Note: the PDK is modified. The flow below ran on IHP SG13G2 with a modified .lib file, in which the cells' delays, pin capacitances and power were randomly rescaled. The results are therefore not those of the original IHP SG13G2. The other PDK files (.lef, .gds, wire RC) are unchanged.

$ cat src/rtl/if_prefetch_buffer_if.sv
// if_prefetch_buffer_if: fetch-side and decode-side handshake bundle for the prefetch buffer
interface if_prefetch_buffer_if #(parameter int DEPTH = 4);
  localparam int AW = $clog2(DEPTH);
  logic          in_valid;
  logic [31:0]   in_PC;
  logic [31:0]   in_Instruction;
  logic          in_ready;
  logic          freeze;
  logic          flush;
  logic          out_valid;
  logic [31:0]   PC;
  logic [31:0]   Instruction;
  logic [AW:0]   count;
  modport master (
    output in_valid, in_PC, in_Instruction, freeze, flush,
    input  in_ready, out_valid, PC, Instruction, count
  );
  modport slave (
    input  in_valid, in_PC, in_Instruction, freeze, flush,
    output in_ready, out_valid, PC, Instruction, count
  );
endinterface

$ cat src/rtl/if_prefetch_buffer.sv
// if_prefetch_buffer: in-order {PC,Instruction} queue between IF and the IF/ID register
module if_prefetch_buffer #(
  parameter int DEPTH = 4
) (
  input logic                  clk,
  input logic                  rst,
  if_prefetch_buffer_if.slave  bus
);
  localparam int AW = $clog2(DEPTH);
  localparam logic [AW:0] FULL = (AW+1)'(DEPTH);
  logic [63:0]   mem_q [DEPTH];
  logic [AW-1:0] wr_ptr_q, wr_ptr_d;
  logic [AW-1:0] rd_ptr_q, rd_ptr_d;
  logic [AW:0]   count_q, count_d;
  logic          enq, deq;
  // Outputs depend on registered state only; no in_* to out path, no pass-through when full
  assign bus.in_ready            = count_q != FULL;
  assign bus.out_valid           = count_q != '0;
  assign {bus.PC, bus.Instruction} = bus.out_valid ? mem_q[rd_ptr_q] : 64'd0;
  assign bus.count               = count_q;
  // Next-state: flush wins over everything and drops the same-cycle word
  always_comb begin
    enq      = bus.in_valid & bus.in_ready & ~bus.flush;
    deq      = bus.out_valid & ~bus.freeze & ~bus.flush;
    wr_ptr_d = bus.flush ? '0 : wr_ptr_q + AW'(enq);
    rd_ptr_d = bus.flush ? '0 : rd_ptr_q + AW'(deq);
    count_d  = bus.flush ? '0 : count_q + (AW+1)'(enq) - (AW+1)'(deq);
  end
  // Pointer and occupancy state, cleared asynchronously by reset
  always_ff @(posedge clk or negedge rst) begin
    if (!rst) begin
      wr_ptr_q <= '0;
      rd_ptr_q <= '0;
      count_q  <= '0;
    end else begin
      wr_ptr_q <= wr_ptr_d;
      rd_ptr_q <= rd_ptr_d;
      count_q  <= count_d;
    end
  end
  // Entry storage is not reset; a wrapped count_d also catches underflow
  always_ff @(posedge clk) begin
    if (enq) mem_q[wr_ptr_q] <= {bus.in_PC, bus.in_Instruction};
    if (rst) assert (count_d <= FULL);
  end
endmodule
$ cat src/flat_wrapper.sv
// flat-port wrapper written by rule: the top's interface ports become plain ports
module if_prefetch_buffer_flat 
#(
  parameter int DEPTH = 4
)
  (clk, rst, bus_in_valid, bus_in_PC, bus_in_Instruction, bus_freeze, bus_flush, bus_in_ready, bus_out_valid, bus_PC, bus_Instruction, bus_count);
  if_prefetch_buffer_if #(.DEPTH(DEPTH)) bus_i ();
  input logic clk;
  input logic rst;
  input wire logic [$bits(bus_i.in_valid)-1:0] bus_in_valid;
  input wire logic [$bits(bus_i.in_PC)-1:0] bus_in_PC;
  input wire logic [$bits(bus_i.in_Instruction)-1:0] bus_in_Instruction;
  input wire logic [$bits(bus_i.freeze)-1:0] bus_freeze;
  input wire logic [$bits(bus_i.flush)-1:0] bus_flush;
  output wire logic [$bits(bus_i.in_ready)-1:0] bus_in_ready;
  output wire logic [$bits(bus_i.out_valid)-1:0] bus_out_valid;
  output wire logic [$bits(bus_i.PC)-1:0] bus_PC;
  output wire logic [$bits(bus_i.Instruction)-1:0] bus_Instruction;
  output wire logic [$bits(bus_i.count)-1:0] bus_count;
  assign bus_i.in_valid = bus_in_valid;
  assign bus_i.in_PC = bus_in_PC;
  assign bus_i.in_Instruction = bus_in_Instruction;
  assign bus_i.freeze = bus_freeze;
  assign bus_i.flush = bus_flush;
  assign bus_in_ready = bus_i.in_ready;
  assign bus_out_valid = bus_i.out_valid;
  assign bus_PC = bus_i.PC;
  assign bus_Instruction = bus_i.Instruction;
  assign bus_count = bus_i.count;
  if_prefetch_buffer #(.DEPTH(DEPTH)) u_core (.clk(clk), .rst(rst), .bus(bus_i));
endmodule
$ cat config.mk
export PLATFORM = ihp-sg13g2
export DESIGN_NAME = if_prefetch_buffer_flat
export DESIGN_NICKNAME = d
export VERILOG_FILES = /design/src/rtl/if_prefetch_buffer_if.sv /design/src/rtl/if_prefetch_buffer.sv /design/src/flat_wrapper.sv
export SDC_FILE = /design/constraint.sdc
export NUM_CORES = 1
export LEC_CHECK = 0
export BUFFER_PORTS_ARGS = -buffer_cell sg13g2_buf_2
export CORE_MARGIN = 30
export CORE_UTILIZATION = 35
export CTS_BUF_LIST = sg13g2_buf_8
export CTS_CLUSTER_SIZE = 7
export DETAILED_ROUTE_END_ITERATION = 10
export LIB_FILES = /design/modified/sg13g2_stdcell_typ_1p20V_25C.lib
export SYNTH_ARGS = -nofsm -noshare
export SYNTH_HDL_FRONTEND = slang
export SYNTH_SLANG_ARGS = --single-unit
$ cat constraint.sdc
create_clock -name clk -period 0.95 [get_ports clk]
set_input_delay 0.19 -clock clk [delete_from_list [all_inputs] [get_ports clk]]
set_output_delay 0.19 -clock clk [all_outputs]
set_load 0.005 [all_outputs]
$ cat ihp-sg13g2_excerpts/config.mk
# Some lines of ihp-sg13g2/config.mk
# The design's config.mk overrides what is set with ?=.
export DONT_USE_CELLS += \
sg13g2_lgcp_1 \
sg13g2_sighold \
sg13g2_slgcp_1 \
sg13g2_dfrbp_2
export IO_PLACER_V ?= Metal2
export IO_PLACER_H ?= Metal3
export CORE_MARGIN ?= 17.5
export PLACE_DENSITY ?= 0.65
export MIN_ROUTING_LAYER    ?= Metal2
export MAX_ROUTING_LAYER    ?= Metal5
$ cat ihp-sg13g2_excerpts/tech.lef
# Some lines of ihp-sg13g2/lef/sg13g2_tech.lef
LAYER Metal2
  TYPE ROUTING ;
  DIRECTION VERTICAL ;
  PITCH 0.48 ;
  WIDTH 0.20 ;
END Metal2
LAYER Metal3
  TYPE ROUTING ;
  DIRECTION HORIZONTAL ;
  PITCH 0.42 ;
  WIDTH 0.20 ;
END Metal3
LAYER Metal4
  TYPE ROUTING ;
  DIRECTION VERTICAL ;
  PITCH 0.48 ;
  WIDTH 0.20 ;
END Metal4
LAYER Metal5
  TYPE ROUTING ;
  DIRECTION HORIZONTAL ;
  PITCH 0.42 ;
  WIDTH 0.20 ;
END Metal5
# Some lines of ihp-sg13g2/lef/sg13g2_stdcell.lef
SITE CoreSite
  CLASS CORE ;
  SIZE 0.48 BY 3.78 ;
END CoreSite
$ cat ihp-sg13g2_excerpts/setRC.tcl
# Some lines of ihp-sg13g2/setRC.tcl
# Resistance in kohm and capacitance in pF, per um of wire. Final timing uses extracted values instead.
set_layer_rc -layer Metal2 -resistance 2.53519E-03 -capacitance 1.69121E-04
set_layer_rc -layer Metal3 -resistance 1.54329E-03 -capacitance 1.82832E-04
set_layer_rc -layer Metal4 -resistance 6.31424E-04 -capacitance 1.66454E-04
set_layer_rc -layer Metal5 -resistance 6.84051E-04 -capacitance 8.57431E-05
set_wire_rc -signal -resistance 2.07259E-03 -capacitance 1.73072E-04
set_wire_rc -clock -resistance 2.48603E-03 -capacitance 1.44812E-04
$ cat ihp-sg13g2_excerpts/modified/cells.lib
/* modified .lib: these are not the original PDK's values */
/* Excerpt of the modified library that the flow read. It holds, for a selection of cell families,
   the type with the most instances after synthesis of run 1. It also covers part of the worst setup
   path after layout of run 1. Some of that path's arcs have their delay table, with only the index
   points near the path's slews and loads. Of an arc's conditions, only those that set its delay on
   the path are kept. The other tables are samples, cut to their first index points. Other cells,
   attributes and tables are omitted. */
/* /design/modified/sg13g2_stdcell_typ_1p20V_25C.lib (modified) */
library (sg13g2_stdcell_typ_1p20V_25C) {
  delay_model : table_lookup;
  capacitive_load_unit (1,pf);
  leakage_power_unit : "1pW";
  time_unit : "1ns";
  voltage_unit : "1V";
  nom_voltage : 1.2;
  power_lut_template (POWER_7x7ds1) {
    variable_1 : input_transition_time;
    variable_2 : total_output_net_capacitance;
  }
  lu_table_template (TIMING_DELAY_7x7ds1) {
    variable_1 : input_net_transition;
    variable_2 : total_output_net_capacitance;
  }
  power_lut_template (passive_POWER_7x1ds1) {
    variable_1 : input_transition_time;
  }
  cell (sg13g2_a21oi_1) {
    area : 9.072;
    cell_leakage_power : 111.043;
    pin (Y) {
      direction : "output";
      function : "!((A1*A2)+B1)";
      timing () {
        related_pin : "A1";
        timing_sense : negative_unate;
        timing_type : combinational;
        cell_rise (TIMING_DELAY_7x7ds1) {
          index_1 ("0.0186, 0.0966");
          index_2 ("0.001, 0.0234, 0.039");
          values ( \
            "0.0318989, 0.121518, 0.18274", \
            "0.0494005, 0.14359, 0.205101" \
          );
        }
      }
    }
    pin (A1) {
      direction : "input";
      capacitance : 0.00286322;
      rise_capacitance : 0.00283662;
      fall_capacitance : 0.00288982;
    }
    pin (A2) {
      direction : "input";
      capacitance : 0.00289702;
      rise_capacitance : 0.00294103;
      fall_capacitance : 0.002853;
    }
    pin (B1) {
      direction : "input";
      capacitance : 0.00273438;
      rise_capacitance : 0.00280136;
      fall_capacitance : 0.0026674;
    }
  }
  cell (sg13g2_and3_1) {
    area : 12.7008;
    cell_leakage_power : 199.46;
    pin (X) {
      direction : "output";
      function : "(A*B*C)";
      timing () {
        related_pin : "A";
        timing_sense : positive_unate;
        timing_type : combinational;
        cell_rise (TIMING_DELAY_7x7ds1) {
          index_1 ("0.0186, 0.0966, 0.174");
          index_2 ("0.001, 0.0234, 0.039");
          values ( \
            "0.0782133, 0.143992, 0.18224", \
            "0.105879, 0.172102, 0.2106", \
            "0.126019, 0.193577, 0.232094" \
          );
        }
      }
    }
    pin (A) {
      direction : "input";
      capacitance : 0.00207929;
      rise_capacitance : 0.00207345;
      fall_capacitance : 0.00208512;
    }
    pin (B) {
      direction : "input";
      capacitance : 0.00206182;
      rise_capacitance : 0.00209635;
      fall_capacitance : 0.00202728;
    }
    pin (C) {
      direction : "input";
      capacitance : 0.00206843;
      rise_capacitance : 0.00211282;
      fall_capacitance : 0.00202405;
    }
  }
  cell (sg13g2_buf_16) {
    area : 45.36;
    cell_leakage_power : 1163.73;
    pin (X) {
      direction : "output";
      function : "A";
      internal_power () {
        related_pin : "A";
        rise_power (POWER_7x7ds1) {
          index_1 ("0.0186, 0.0966, 0.174");
          index_2 ("0.001, 0.3744, 0.624");
          values ( \
            "0.104744, 0.116563, 0.11735", \
            "0.103097, 0.1113, 0.114022", \
            "0.104775, 0.109502, 0.110317" \
          );
        }
      }
    }
    pin (A) {
      direction : "input";
      capacitance : 0.0129579;
      rise_capacitance : 0.0131752;
      fall_capacitance : 0.0127406;
    }
  }
  cell (sg13g2_buf_2) {
    area : 9.072;
    pin (X) {
      direction : "output";
      function : "A";
      timing () {
        related_pin : "A";
        timing_sense : positive_unate;
        timing_type : combinational;
        cell_fall (TIMING_DELAY_7x7ds1) {
          index_1 ("0.0186, 0.0966");
          index_2 ("0.001, 0.0468, 0.078");
          values ( \
            "0.0579953, 0.11644, 0.149821", \
            "0.0924623, 0.152142, 0.185603" \
          );
        }
      }
    }
    pin (A) {
      direction : "input";
      capacitance : 0.00199064;
      rise_capacitance : 0.00202388;
      fall_capacitance : 0.0019574;
    }
  }
  cell (sg13g2_buf_8) {
    area : 23.5872;
    pin (X) {
      direction : "output";
      function : "A";
      timing () {
        related_pin : "A";
        timing_sense : positive_unate;
        timing_type : combinational;
        cell_rise (TIMING_DELAY_7x7ds1) {
          index_1 ("0.0186, 0.0966");
          index_2 ("0.001, 0.1872");
          values ( \
            "0.0530769, 0.122275", \
            "0.0889946, 0.15931" \
          );
        }
      }
    }
    pin (A) {
      direction : "input";
      capacitance : 0.00650999;
      rise_capacitance : 0.00661873;
      fall_capacitance : 0.00640127;
    }
  }
  cell (sg13g2_dfrbpq_1) {
    area : 48.9888;
    cell_leakage_power : 484.99;
    pin (Q) {
      direction : "output";
      function : "IQ";
    }
    pin (CLK) {
      direction : "input";
      capacitance : 0.00285277;
      rise_capacitance : 0.00305843;
      fall_capacitance : 0.00261283;
      internal_power () {
        rise_power (passive_POWER_7x1ds1) {
          index_1 ("0.0186, 0.0966, 0.174");
          values ( \
            "0.0109363, 0.0105539, 0.01058" \
          );
        }
      }
    }
    pin (D) {
      direction : "input";
      capacitance : 0.00146221;
      rise_capacitance : 0.00145182;
      fall_capacitance : 0.00147261;
    }
    pin (RESET_B) {
      direction : "input";
      capacitance : 0.00523926;
      rise_capacitance : 0.00524949;
      fall_capacitance : 0.00523073;
    }
    ff (IQ,IQN) {
      clear : "RESET_B'";
      clocked_on : "CLK";
      next_state : "D";
    }
  }
  cell (sg13g2_dfrbpq_2) {
    area : 50.8032;
    pin (Q) {
      direction : "output";
      function : "IQ";
      timing () {
        related_pin : "CLK";
        timing_sense : non_unate;
        timing_type : rising_edge;
        cell_rise (TIMING_DELAY_7x7ds1) {
          index_1 ("0.0186, 0.0966");
          index_2 ("0.001, 0.0468");
          values ( \
            "0.174178, 0.248815", \
            "0.213229, 0.287856" \
          );
        }
      }
    }
    pin (CLK) {
      direction : "input";
      capacitance : 0.00286243;
      rise_capacitance : 0.00306844;
      fall_capacitance : 0.00262208;
    }
    pin (D) {
      direction : "input";
      capacitance : 0.00146598;
      rise_capacitance : 0.00145573;
      fall_capacitance : 0.00147624;
    }
    pin (RESET_B) {
      direction : "input";
      capacitance : 0.00528464;
      rise_capacitance : 0.00529531;
      fall_capacitance : 0.00527575;
    }
    ff (IQ,IQN) {
      clear : "RESET_B'";
      clocked_on : "CLK";
      next_state : "D";
    }
  }
  cell (sg13g2_inv_1) {
    area : 5.4432;
    cell_leakage_power : 97.0249;
    pin (Y) {
      direction : "output";
      function : "!(A)";
      timing () {
        related_pin : "A";
        timing_sense : negative_unate;
        timing_type : combinational;
        cell_rise (TIMING_DELAY_7x7ds1) {
          index_1 ("0.0186, 0.0966");
          index_2 ("0.001, 0.0234");
          values ( \
            "0.0127501, 0.0526361", \
            "0.0246967, 0.078975" \
          );
        }
      }
    }
    pin (A) {
      direction : "input";
      capacitance : 0.00266673;
      rise_capacitance : 0.00271486;
      fall_capacitance : 0.00261861;
    }
  }
  cell (sg13g2_mux2_1) {
    area : 18.144;
    cell_leakage_power : 226.632;
    pin (X) {
      direction : "output";
      function : "(!S*A0)+(S*A1)";
      internal_power () {
        related_pin : "S";
        rise_power (POWER_7x7ds1) {
          index_1 ("0.0186, 0.0966");
          index_2 ("0.001, 0.0234, 0.039");
          values ( \
            "0.0150674, 0.0156992, 0.0157449", \
            "0.0149158, 0.0155156, 0.0156125" \
          );
        }
      }
    }
    pin (A0) {
      direction : "input";
      capacitance : 0.00280836;
      rise_capacitance : 0.00285124;
      fall_capacitance : 0.00276546;
    }
    pin (A1) {
      direction : "input";
      capacitance : 0.00291346;
      rise_capacitance : 0.00295617;
      fall_capacitance : 0.00287074;
    }
    pin (S) {
      direction : "input";
      capacitance : 0.00510081;
      rise_capacitance : 0.00514756;
      fall_capacitance : 0.00505407;
    }
  }
  cell (sg13g2_mux4_1) {
    area : 38.1024;
    pin (X) {
      direction : "output";
      function : "(A0*(!S0*!S1))+(A1*(S0*!S1))+(A2*(!S0*S1))+(A3*(S0*S1))";
      timing () {
        related_pin : "S0";
        timing_sense : negative_unate;
        timing_type : combinational;
        when : "(A2 * !A3 * S1)";
        cell_fall (TIMING_DELAY_7x7ds1) {
          index_1 ("0.0186, 0.0966, 0.174");
          index_2 ("0.001, 0.0234");
          values ( \
            "0.183145, 0.259232", \
            "0.220362, 0.296317", \
            "0.244104, 0.319976" \
          );
        }
      }
    }
    pin (A0) {
      direction : "input";
      capacitance : 0.00281022;
      rise_capacitance : 0.00285414;
      fall_capacitance : 0.00276631;
    }
    pin (A1) {
      direction : "input";
      capacitance : 0.00278734;
      rise_capacitance : 0.00282856;
      fall_capacitance : 0.00274613;
    }
    pin (A2) {
      direction : "input";
      capacitance : 0.00280886;
      rise_capacitance : 0.00285103;
      fall_capacitance : 0.00276669;
    }
    pin (A3) {
      direction : "input";
      capacitance : 0.00287124;
      rise_capacitance : 0.00291222;
      fall_capacitance : 0.00283024;
    }
    pin (S0) {
      direction : "input";
      capacitance : 0.00833127;
      rise_capacitance : 0.00992897;
      fall_capacitance : 0.00673357;
    }
    pin (S1) {
      direction : "input";
      capacitance : 0.00506823;
      rise_capacitance : 0.00512403;
      fall_capacitance : 0.00501243;
    }
  }
  cell (sg13g2_nand3b_1) {
    area : 12.7008;
    cell_leakage_power : 193.715;
    pin (Y) {
      direction : "output";
      function : "!(!A_N*B*C)";
      timing () {
        related_pin : "A_N";
        timing_sense : positive_unate;
        timing_type : combinational;
        cell_rise (TIMING_DELAY_7x7ds1) {
          index_1 ("0.0186, 0.0966, 0.174");
          index_2 ("0.001, 0.0234");
          values ( \
            "0.0472208, 0.10277", \
            "0.0759784, 0.132072", \
            "0.0942414, 0.150715" \
          );
        }
      }
    }
    pin (A_N) {
      direction : "input";
      capacitance : 0.00155579;
      rise_capacitance : 0.00157676;
      fall_capacitance : 0.00153481;
    }
    pin (B) {
      direction : "input";
      capacitance : 0.00208116;
      rise_capacitance : 0.00215515;
      fall_capacitance : 0.00200717;
    }
    pin (C) {
      direction : "input";
      capacitance : 0.00209289;
      rise_capacitance : 0.0021778;
      fall_capacitance : 0.00200797;
    }
  }
  cell (sg13g2_nor2b_1) {
    area : 9.072;
    cell_leakage_power : 214.926;
    pin (Y) {
      direction : "output";
      function : "!(A+!B_N)";
    }
    pin (A) {
      direction : "input";
      capacitance : 0.00228031;
      rise_capacitance : 0.00233796;
      fall_capacitance : 0.00222267;
    }
    pin (B_N) {
      direction : "input";
      capacitance : 0.00176743;
      rise_capacitance : 0.00179098;
      fall_capacitance : 0.00174388;
    }
  }
  cell (sg13g2_nor2b_2) {
    area : 12.7008;
    pin (Y) {
      direction : "output";
      function : "!(A+!B_N)";
      timing () {
        related_pin : "B_N";
        timing_sense : positive_unate;
        timing_type : combinational;
        cell_fall (TIMING_DELAY_7x7ds1) {
          index_1 ("0.0186, 0.0966");
          index_2 ("0.001, 0.0468");
          values ( \
            "0.0504357, 0.0934394", \
            "0.0769248, 0.120684" \
          );
        }
      }
    }
    pin (A) {
      direction : "input";
      capacitance : 0.00442389;
      rise_capacitance : 0.00454582;
      fall_capacitance : 0.00430196;
    }
    pin (B_N) {
      direction : "input";
      capacitance : 0.00209077;
      rise_capacitance : 0.00212552;
      fall_capacitance : 0.00205602;
    }
  }
  cell (sg13g2_o21ai_1) {
    area : 9.072;
    cell_leakage_power : 145.636;
    pin (Y) {
      direction : "output";
      function : "!((A1+A2)*B1)";
      timing () {
        related_pin : "A1";
        timing_sense : negative_unate;
        timing_type : combinational;
        cell_rise (TIMING_DELAY_7x7ds1) {
          index_1 ("0.0186, 0.0966");
          index_2 ("0.001, 0.0234, 0.039");
          values ( \
            "0.0441154, 0.147594, 0.218449", \
            "0.0629299, 0.168981, 0.240024" \
          );
        }
      }
    }
    pin (A1) {
      direction : "input";
      capacitance : 0.0028321;
      rise_capacitance : 0.00290991;
      fall_capacitance : 0.00275429;
    }
    pin (A2) {
      direction : "input";
      capacitance : 0.0028061;
      rise_capacitance : 0.00296313;
      fall_capacitance : 0.00264907;
    }
    pin (B1) {
      direction : "input";
      capacitance : 0.00269609;
      rise_capacitance : 0.00277168;
      fall_capacitance : 0.0026205;
    }
  }
  cell (sg13g2_or3_1) {
    area : 12.7008;
    cell_leakage_power : 113.388;
    pin (X) {
      direction : "output";
      function : "(A+B+C)";
      timing () {
        related_pin : "A";
        timing_sense : positive_unate;
        timing_type : combinational;
        cell_rise (TIMING_DELAY_7x7ds1) {
          index_1 ("0.0186, 0.0966, 0.174");
          index_2 ("0.001, 0.0234, 0.039");
          values ( \
            "0.0451895, 0.0925379, 0.123135", \
            "0.0738094, 0.121434, 0.152003", \
            "0.0932673, 0.141656, 0.172199" \
          );
        }
      }
    }
    pin (A) {
      direction : "input";
      capacitance : 0.00254235;
      rise_capacitance : 0.00255271;
      fall_capacitance : 0.00253199;
    }
    pin (B) {
      direction : "input";
      capacitance : 0.00247708;
      rise_capacitance : 0.00251309;
      fall_capacitance : 0.00244106;
    }
    pin (C) {
      direction : "input";
      capacitance : 0.00235502;
      rise_capacitance : 0.0024494;
      fall_capacitance : 0.00226064;
    }
  }
  cell (sg13g2_tiehi) {
    area : 7.2576;
    cell_leakage_power : 59.8081;
    pin (L_HI) {
      direction : "output";
      function : "1";
    }
  }
  cell (sg13g2_xnor2_1) {
    area : 14.5152;
    cell_leakage_power : 233.72;
    pin (Y) {
      direction : "output";
      function : "!(A^B)";
      timing () {
        related_pin : "A";
        timing_sense : non_unate;
        timing_type : combinational;
        cell_rise (TIMING_DELAY_7x7ds1) {
          index_1 ("0.0186, 0.0966, 0.174");
          index_2 ("0.001, 0.0234, 0.039");
          values ( \
            "0.0342695, 0.117441, 0.174099", \
            "0.0516208, 0.137707, 0.194594", \
            "0.0623997, 0.155211, 0.212589" \
          );
        }
      }
    }
    pin (A) {
      direction : "input";
      capacitance : 0.00444121;
      rise_capacitance : 0.00446743;
      fall_capacitance : 0.00441499;
    }
    pin (B) {
      direction : "input";
      capacitance : 0.00401976;
      rise_capacitance : 0.00403659;
      fall_capacitance : 0.00400294;
    }
  }
}
The following results are with the modified .lib, not the original.
# Use of the excerpt's cells after synthesis of run 1
# synth_cells_by_type
cell_type	n	area_um2
dfrbpq_1	263	12884.1
mux2_1	252	4572.3
mux4_1	64	2438.6
nor2b_1	64	580.6
buf_16	20	907.2
buf_8	15	353.8
buf_2	14	127.0
xnor2_1	4	58.1
a21oi_1	3	27.2
o21ai_1	3	27.2
inv_1	3	16.3
and3_1	2	25.4
nand3b_1	2	25.4
or3_1	1	12.7
tiehi	1	7.3
types not in the excerpt (16)	40	444.5
all cells	751	22507.6

# Worst setup path after layout of run 1, arc by arc
# With extracted wires. A load is pins plus wire; the timer also models wire resistance, so a delay can differ from the table's value at that load.
# layout_path_start
kind	register to output
launch_clock_arrival_ns	0.2541
# layout_arcs
cell_type	arc	edges	wire_delay_in_ns	input_transition_ns	load_pF	arc_delay_ns	t_out_ns
dfrbpq_2	CLK to Q	rise to rise	0.0000	0.0332	0.0270	0.2236	0.4778
buf_16	A to X	rise to rise	0.0002	0.0686	0.0812	0.0903	0.5683
buf_16	A to X	rise to rise	0.0039	0.0336	0.0744	0.0732	0.6454
buf_8	A to X	rise to rise	0.0007	0.0302	0.0237	0.0668	0.7129
mux4_1	S0 to X	rise to fall	0.0001	0.0240	0.0045	0.1975	0.9106
nor2b_2	B_N to Y	fall to fall	0.0000	0.0395	0.0034	0.0598	0.9704
buf_2	A to X	fall to fall	0.0000	0.0171	0.0094	0.0680	1.0384
# layout_path_end
t_arrival_ns	1.0386
t_required_ns	0.7600
path_slack_ns	-0.2786

The following results are with the modified .lib, not the original.
==> results.toml, run 1 <==
[final_layout]
final_cells = 1296
diodes = 0
fill_cells = 3504
fin_nets = 1362
final_cell_area_um2 = 29500
drive_gt1_share_pct = 26.3
syn_to_final_growth_pct = 31.2

[power]
combPwrFrac_pct = 19.1
p_leak_nw = 2450
p_int_w = 0.0298
pwr-share-seq_pct = 56.5
p_total_w = 0.0350
switchingPower_w = 0.00516
p_sw_share_pct = 14.8
ir_worst_vdd_v = 0.0184
powerDensity_nw_per_um2 = 1180
p_clk_share_pct = 24.4

[clocking]
cts_buffers = 48
path_clk_slew_ns = 0.03
htree_levels = 3
postCtsHoldBufs = 0
cts_tree = "built"
clock_latency_ns = 0.25
clock_sinks = 263
clock_path_buffers = 3
cts_root_buf = "buf_8"

[synthesis]
syn-mean-instance-area_um2 = 30.0
synth.yosys.seq_area_share_pct = 57.2
synth_seq_cells = 263
syn_inst = 751
syn-cell-area_um2 = 22500
synthDistinctLibCells = 31
ys_warn_count = 1

[setup_path]
crit_buf_inv = 4
crit_path_cell_trace = "buf_16 > buf_16 > buf_8 > mux4_1 > nor2b_2 > buf_2"
path_max_fanout = 8
critPathKind = "reg2out"
arrival_ns = 1.04
r2r_setup_slack_ns = -0.03
cpMaxStageDelayCell = "dfrbpq_2"
cp.required_ns = 0.76
cp-end-kind = "primary output"
cp_top_family = "buffers and inverters"
cpMostUsedCell = "buf_16"
start_kind = "flip-flop"
critPathMaxStageDelay_ns = 0.22

[routing]
vias_per_cell = 5.47
wirelength_um = 41200
drt_first_pass_iters = 4
drt_iter0_drc = 206
ant_nets = 0
drt-wirelength-per-cell_um = 31.8
drc_errors = 0
via_count = 7089

[global_routing]
antenna_found_initial = 0
overflow = 0
grt_pass1_vias = 8189
grt_max_degree = 9
grt_pass1_wl_um = 60900
grtUsageTotal_pct = 5.40

[placement]
dp_hpwl_um = 30700
dp_slack_ns = -0.232
gp_congestion = 0.526
portBuffers = 137
dpl.cell_count = 1227
post_dp_cell_area_um2 = 25300

[timing]
fin_ws_ns = -0.279
rsz0062_at_grt = "yes"
finalClockSkew_ns = 0.00874
tightest_slew_ns = 0.149
finalCritPeriodShare_pct = 129
finalHoldViolCount = 0
fmax_ghz = 0.814
slew_viol_final = 0
min_period_ns = 1.23
finalSetupViolations = 134
drv_fanout = 0
relSlewSlack_pct = 94.0

[die]
dieHeight_um = 314
pin_count = 138
coreArea_um2 = 64100
start_util_pct = 35.1
tap_cells = 0
die_x_um = 314
rows = 67
die_area_um2 = 98300

[run]
cap_violations = 0

[status]
outcome = "finished, violations left"
violations = "negative setup slack"

[worst_hold_path]
hold_path_class = "in2reg"
==> final timing paths <==
path                                                      end                     startpoint  depth (start not counted)
worst min-delay path            u_core.mem_q[3][60]$_DFFE_PP_                  bus_in_PC[28]                          2
worst max-delay path                                bus_PC[3]   u_core.rd_ptr_q[0]$_DFF_PN0_                          6
worst min register to register   u_core.wr_ptr_q[0]$_DFF_PN0_   u_core.wr_ptr_q[0]$_DFF_PN0_                          2
min in group asynchronous       u_core.bus.count[1]$_DFF_PN0_                            rst                          1
max in group asynchronous        u_core.wr_ptr_q[0]$_DFF_PN0_                            rst                          1
worst max register to register  u_core.mem_q[3][44]$_DFFE_PP_  u_core.bus.count[1]$_DFF_PN0_                          9
==> kinds of logic after synthesis <==
family	synth area share, %
flops	57.2
other cells	0.0322
buf+inv	6.72
simple gates	3.76
xor+xnor	0.258
compound gates	0.475
mux	31.5
==> final cells by class <==
class | count | area, um2 | share of cell area [%]
tie | 256 | 1860 | 6.29
sequential | 263 | 12900 | 43.6
clock buffer | 51 | 1200 | 4.07
clock inverter | 2 | 16.3 | 0.0553
timing repair buffer | 295 | 5410 | 18.3
multi-input combinational | 426 | 8140 | 27.6
inverter | 3 | 21.8 | 0.0737
==> Yosys cell counts, drive strengths merged <==
cell | count | area share, %
nor2b | 64 | 2.6
a22oi | 1 | 0.048
a21oi | 5 | 0.25
nand3b | 2 | 0.11
nor3 | 4 | 0.19
mux4 | 64 | 11
mux2 | 256 | 21
xnor2 | 4 | 0.26
a21o | 1 | 0.056
nand3 | 2 | 0.081
or2 | 1 | 0.040
buf | 58 | 6.7
tiehi | 1 | 0.032
o21ai | 3 | 0.12
nor4 | 1 | 0.048
nor2 | 10 | 0.34
nand2b | 1 | 0.040
dfrbpq | 263 | 57
or3 | 1 | 0.056
nand2 | 4 | 0.16
and3 | 2 | 0.11
inv | 3 | 0.073
==> power groups by stage <==
stage                     combinational [W]  sequential, W  clock (W)
final                               0.00668         0.0198    0.00852
after global routing                0.00705         0.0200    0.00905
after CTS                           0.00633         0.0198    0.00861
after detailed placement            0.00586         0.0199          0
after global placement              0.00580         0.0199          0
after floorplan                     0.00504         0.0195          0
==> sequential cells by signal, summed over array words and instances (netlist names) <==
register          flops
u_core.mem_q        256
u_core.bus.count      3
u_core.rd_ptr_q       2
u_core.wr_ptr_q       2
==> per-layer routing <==
metal,wire length (um),global-route usage [%],share of wire (%),vias up
Metal4,111,0,0.27,0
Metal3,18700,9.11,45,25
Metal5,0,0,0,-
Metal1,-,-,-,3869
Metal2,22400,12.8,54,3195
==> metrics by stage <==
stage                     TNS [ns]  utilization, %  hold slack [ns]
final                       -16.66            46.1            0.142
after global routing        -38.54            46.1           0.0918
after CTS                   -18.92            43.8            0.112
after detailed placement    -34.87            39.4            0.290
after global placement      -32.24            39.4            0.291
after floorplan                  0               -            0.273
==> cells in the final DEF (no fill, tap or decap), types with 3 or more instances in the layout <==
master      n
buf_2     159
a21oi_1     3
nor3_1      3
tiehi     256
dfrbpq_1  261
o21ai_1     3
mux4_1     64
mux2_2      4
nor2_1      9
nor2b_1    56
buf_4       8
buf_8      92
xnor2_1     4
buf_1      28
nor2b_2     8
buf_16     59
mux2_1    252
inv_1       3
nand2_2     3
==> timing repair <==
item,4_1_cts,5_1_grt
gates cloned,0,0
endpoints found under the setup margin,270,315
hold endpoints to repair,0,0
pin swaps,1,2
setup buffers,11,9
resized for setup,194,110
(Power assumes the default switching activity.)
==> inputs of run 2 (changes only) <==
- MAX_ROUTING_LAYER: unset -> Metal4
The following results are with the modified .lib, not the original.
==> results.toml, run 2 (synthesized netlist as in run 1, its figures left out) <==
[final_layout]
fin_util_pct = 46.1
regMostFlops = "u_core.mem_q"
fin_nets = 1362
final_cell_mix = "261 x dfrbpq_1, 256 x tiehi, 252 x mux2_1"
largest_register_ffs = 256
final_cells = 1296
syn_to_final_growth_pct = 31.2
diodes = 0
drive_gt1_share_pct = 26.3
final_common_cell = "dfrbpq_1"

[power]
ir_worst_vdd_v = 0.0184
powerDensity_nw_per_um2 = 1180
p_leak_nw = 2450

[die]
coreArea_um2 = 64100
start_util_pct = 35.1
pin_count = 138
die_area_um2 = 98300
die_x_um = 314
rows = 67
dieHeight_um = 314
tap_cells = 0

[run]
cap_violations = 0

[global_routing]
grtUsageTotal_pct = 7.44
use_metal4_pct = 0
overflow = 0
grt_busiest_layer = "Metal2"
grt_max_degree = 9
grt_pass1_wl_um = 61000
use_metal3_pct = 9.10
antenna_found_initial = 0
grt_use_metal2_pct = 12.8
grt_pass1_vias = 8271

[clocking]
clock_sinks = 263
postCtsHoldBufs = 0
htree_levels = 3
cts_root_buf = "buf_8"
path_clk_slew_ns = 0.03
cts_buffers = 48
clock_path_buffers = 3
cts_tree = "built"
clock_latency_ns = 0.25

[placement]
dp_hpwl_um = 30700
portBuffers = 137
dpl.cell_count = 1227
gp_congestion = 0.640
dp_slack_ns = -0.232

[timing]
finalClockSkew_ns = 0.00786
slew_viol_final = 0
finalHoldViolCount = 0
finalCritPeriodShare_pct = 129
fmax_ghz = 0.819
finalSetupViolations = 136
fin_ws_ns = -0.271
relSlewSlack_pct = 93.6
drv_fanout = 0
rsz0062_at_grt = "yes"
tightest_slew_ns = 0.160
min_period_ns = 1.22

[routing]
ant_nets = 0
vias_per_cell = 5.44
drc_errors = 0
drt_first_pass_iters = 5
wirelength_um = 41200
via_count = 7056
drt-wirelength-per-cell_um = 31.8
drt_iter0_drc = 224

[worst_hold_path]
hold_path_class = "in2reg"
whs_path_depth = 2

[status]
outcome = "finished, violations left"
violations = "negative setup slack"

[setup_path]
worstSetupPathDepth = 6
worst_r2r_path_depth = 9
path_max_fanout = 8
arrival_ns = 1.03
cpMaxStageDelayCell = "dfrbpq_2"
start_kind = "flip-flop"
critPathKind = "reg2out"
crit_path_cell_trace = "buf_16 > buf_16 > buf_8 > mux4_1 > nor2b_2 > buf_2"
cpMostUsedCell = "buf_16"
cp.required_ns = 0.76
cp-end-kind = "primary output"
critPathMaxStageDelay_ns = 0.22
crit_buf_inv = 4
cp_top_family = "buffers and inverters"
run 2: cell counts in the layout (fill, tap and decap cells not counted):
No cell type changed its count.
run 2: final cells by class:
cell class,count,area (um2)
clock buffer,51,1200
clock inverter,2,16.3
fill,3504,34500
inverter,3,21.8
multi-input combinational,426,8140
sequential,263,12900
tie,256,1860
timing repair buffer,295,5410
run 2: metal layers:
layer   part of all wire, %  vias up  wire length (um)
Metal1                    -     3873                 -
Metal2                   54     3169             22500
Metal4                 0.12        0                50
Metal5                    0        -                 0
Metal3                   45       14             18700
run 2: metrics by stage:
step           power (W)  hold WS [ns]  instance area [um2]  TNS, ns
5_1_grt           0.0361        0.0967                29500   -38.56
6_report          0.0350         0.143                29500   -16.15
3_5_place_dp      0.0258         0.290                25300   -34.87
4_1_cts           0.0347         0.112                28000   -18.92
3_3_place_gp      0.0257         0.291                25300   -32.24
2_1_floorplan     0.0245         0.273                24400        0
run 2: path summary, 6_finish.rpt:
path / from / slack [ns] / to
max: u_core.rd_ptr_q[0]$_DFF_PN0_ / -0.27 / bus_PC[3]
min: bus_in_PC[28] / 0.14 / u_core.mem_q[3][60]$_DFFE_PP_
max reg2reg: u_core.bus.count[1]$_DFF_PN0_ / -0.03 / u_core.mem_q[3][44]$_DFFE_PP_
min reg2reg: u_core.wr_ptr_q[0]$_DFF_PN0_ / 0.30 / u_core.wr_ptr_q[0]$_DFF_PN0_
max in group asynchronous: rst / 0.74 / u_core.wr_ptr_q[0]$_DFF_PN0_
min in group asynchronous: rst / 0.19 / u_core.bus.count[1]$_DFF_PN0_
run 2: report_power, final:
group / switching [W] / internal [W]
sequential: 0.00103 / 0.0187
clock: 0.00284 / 0.00567
combinational: 0.00129 / 0.00539
total: 0.00516 / 0.0298
run 2: timing repair:
action	CTS	global route
endpoints found under the setup margin	270	317
pin swaps	1	2
setup buffers	11	9
resized for setup	194	110
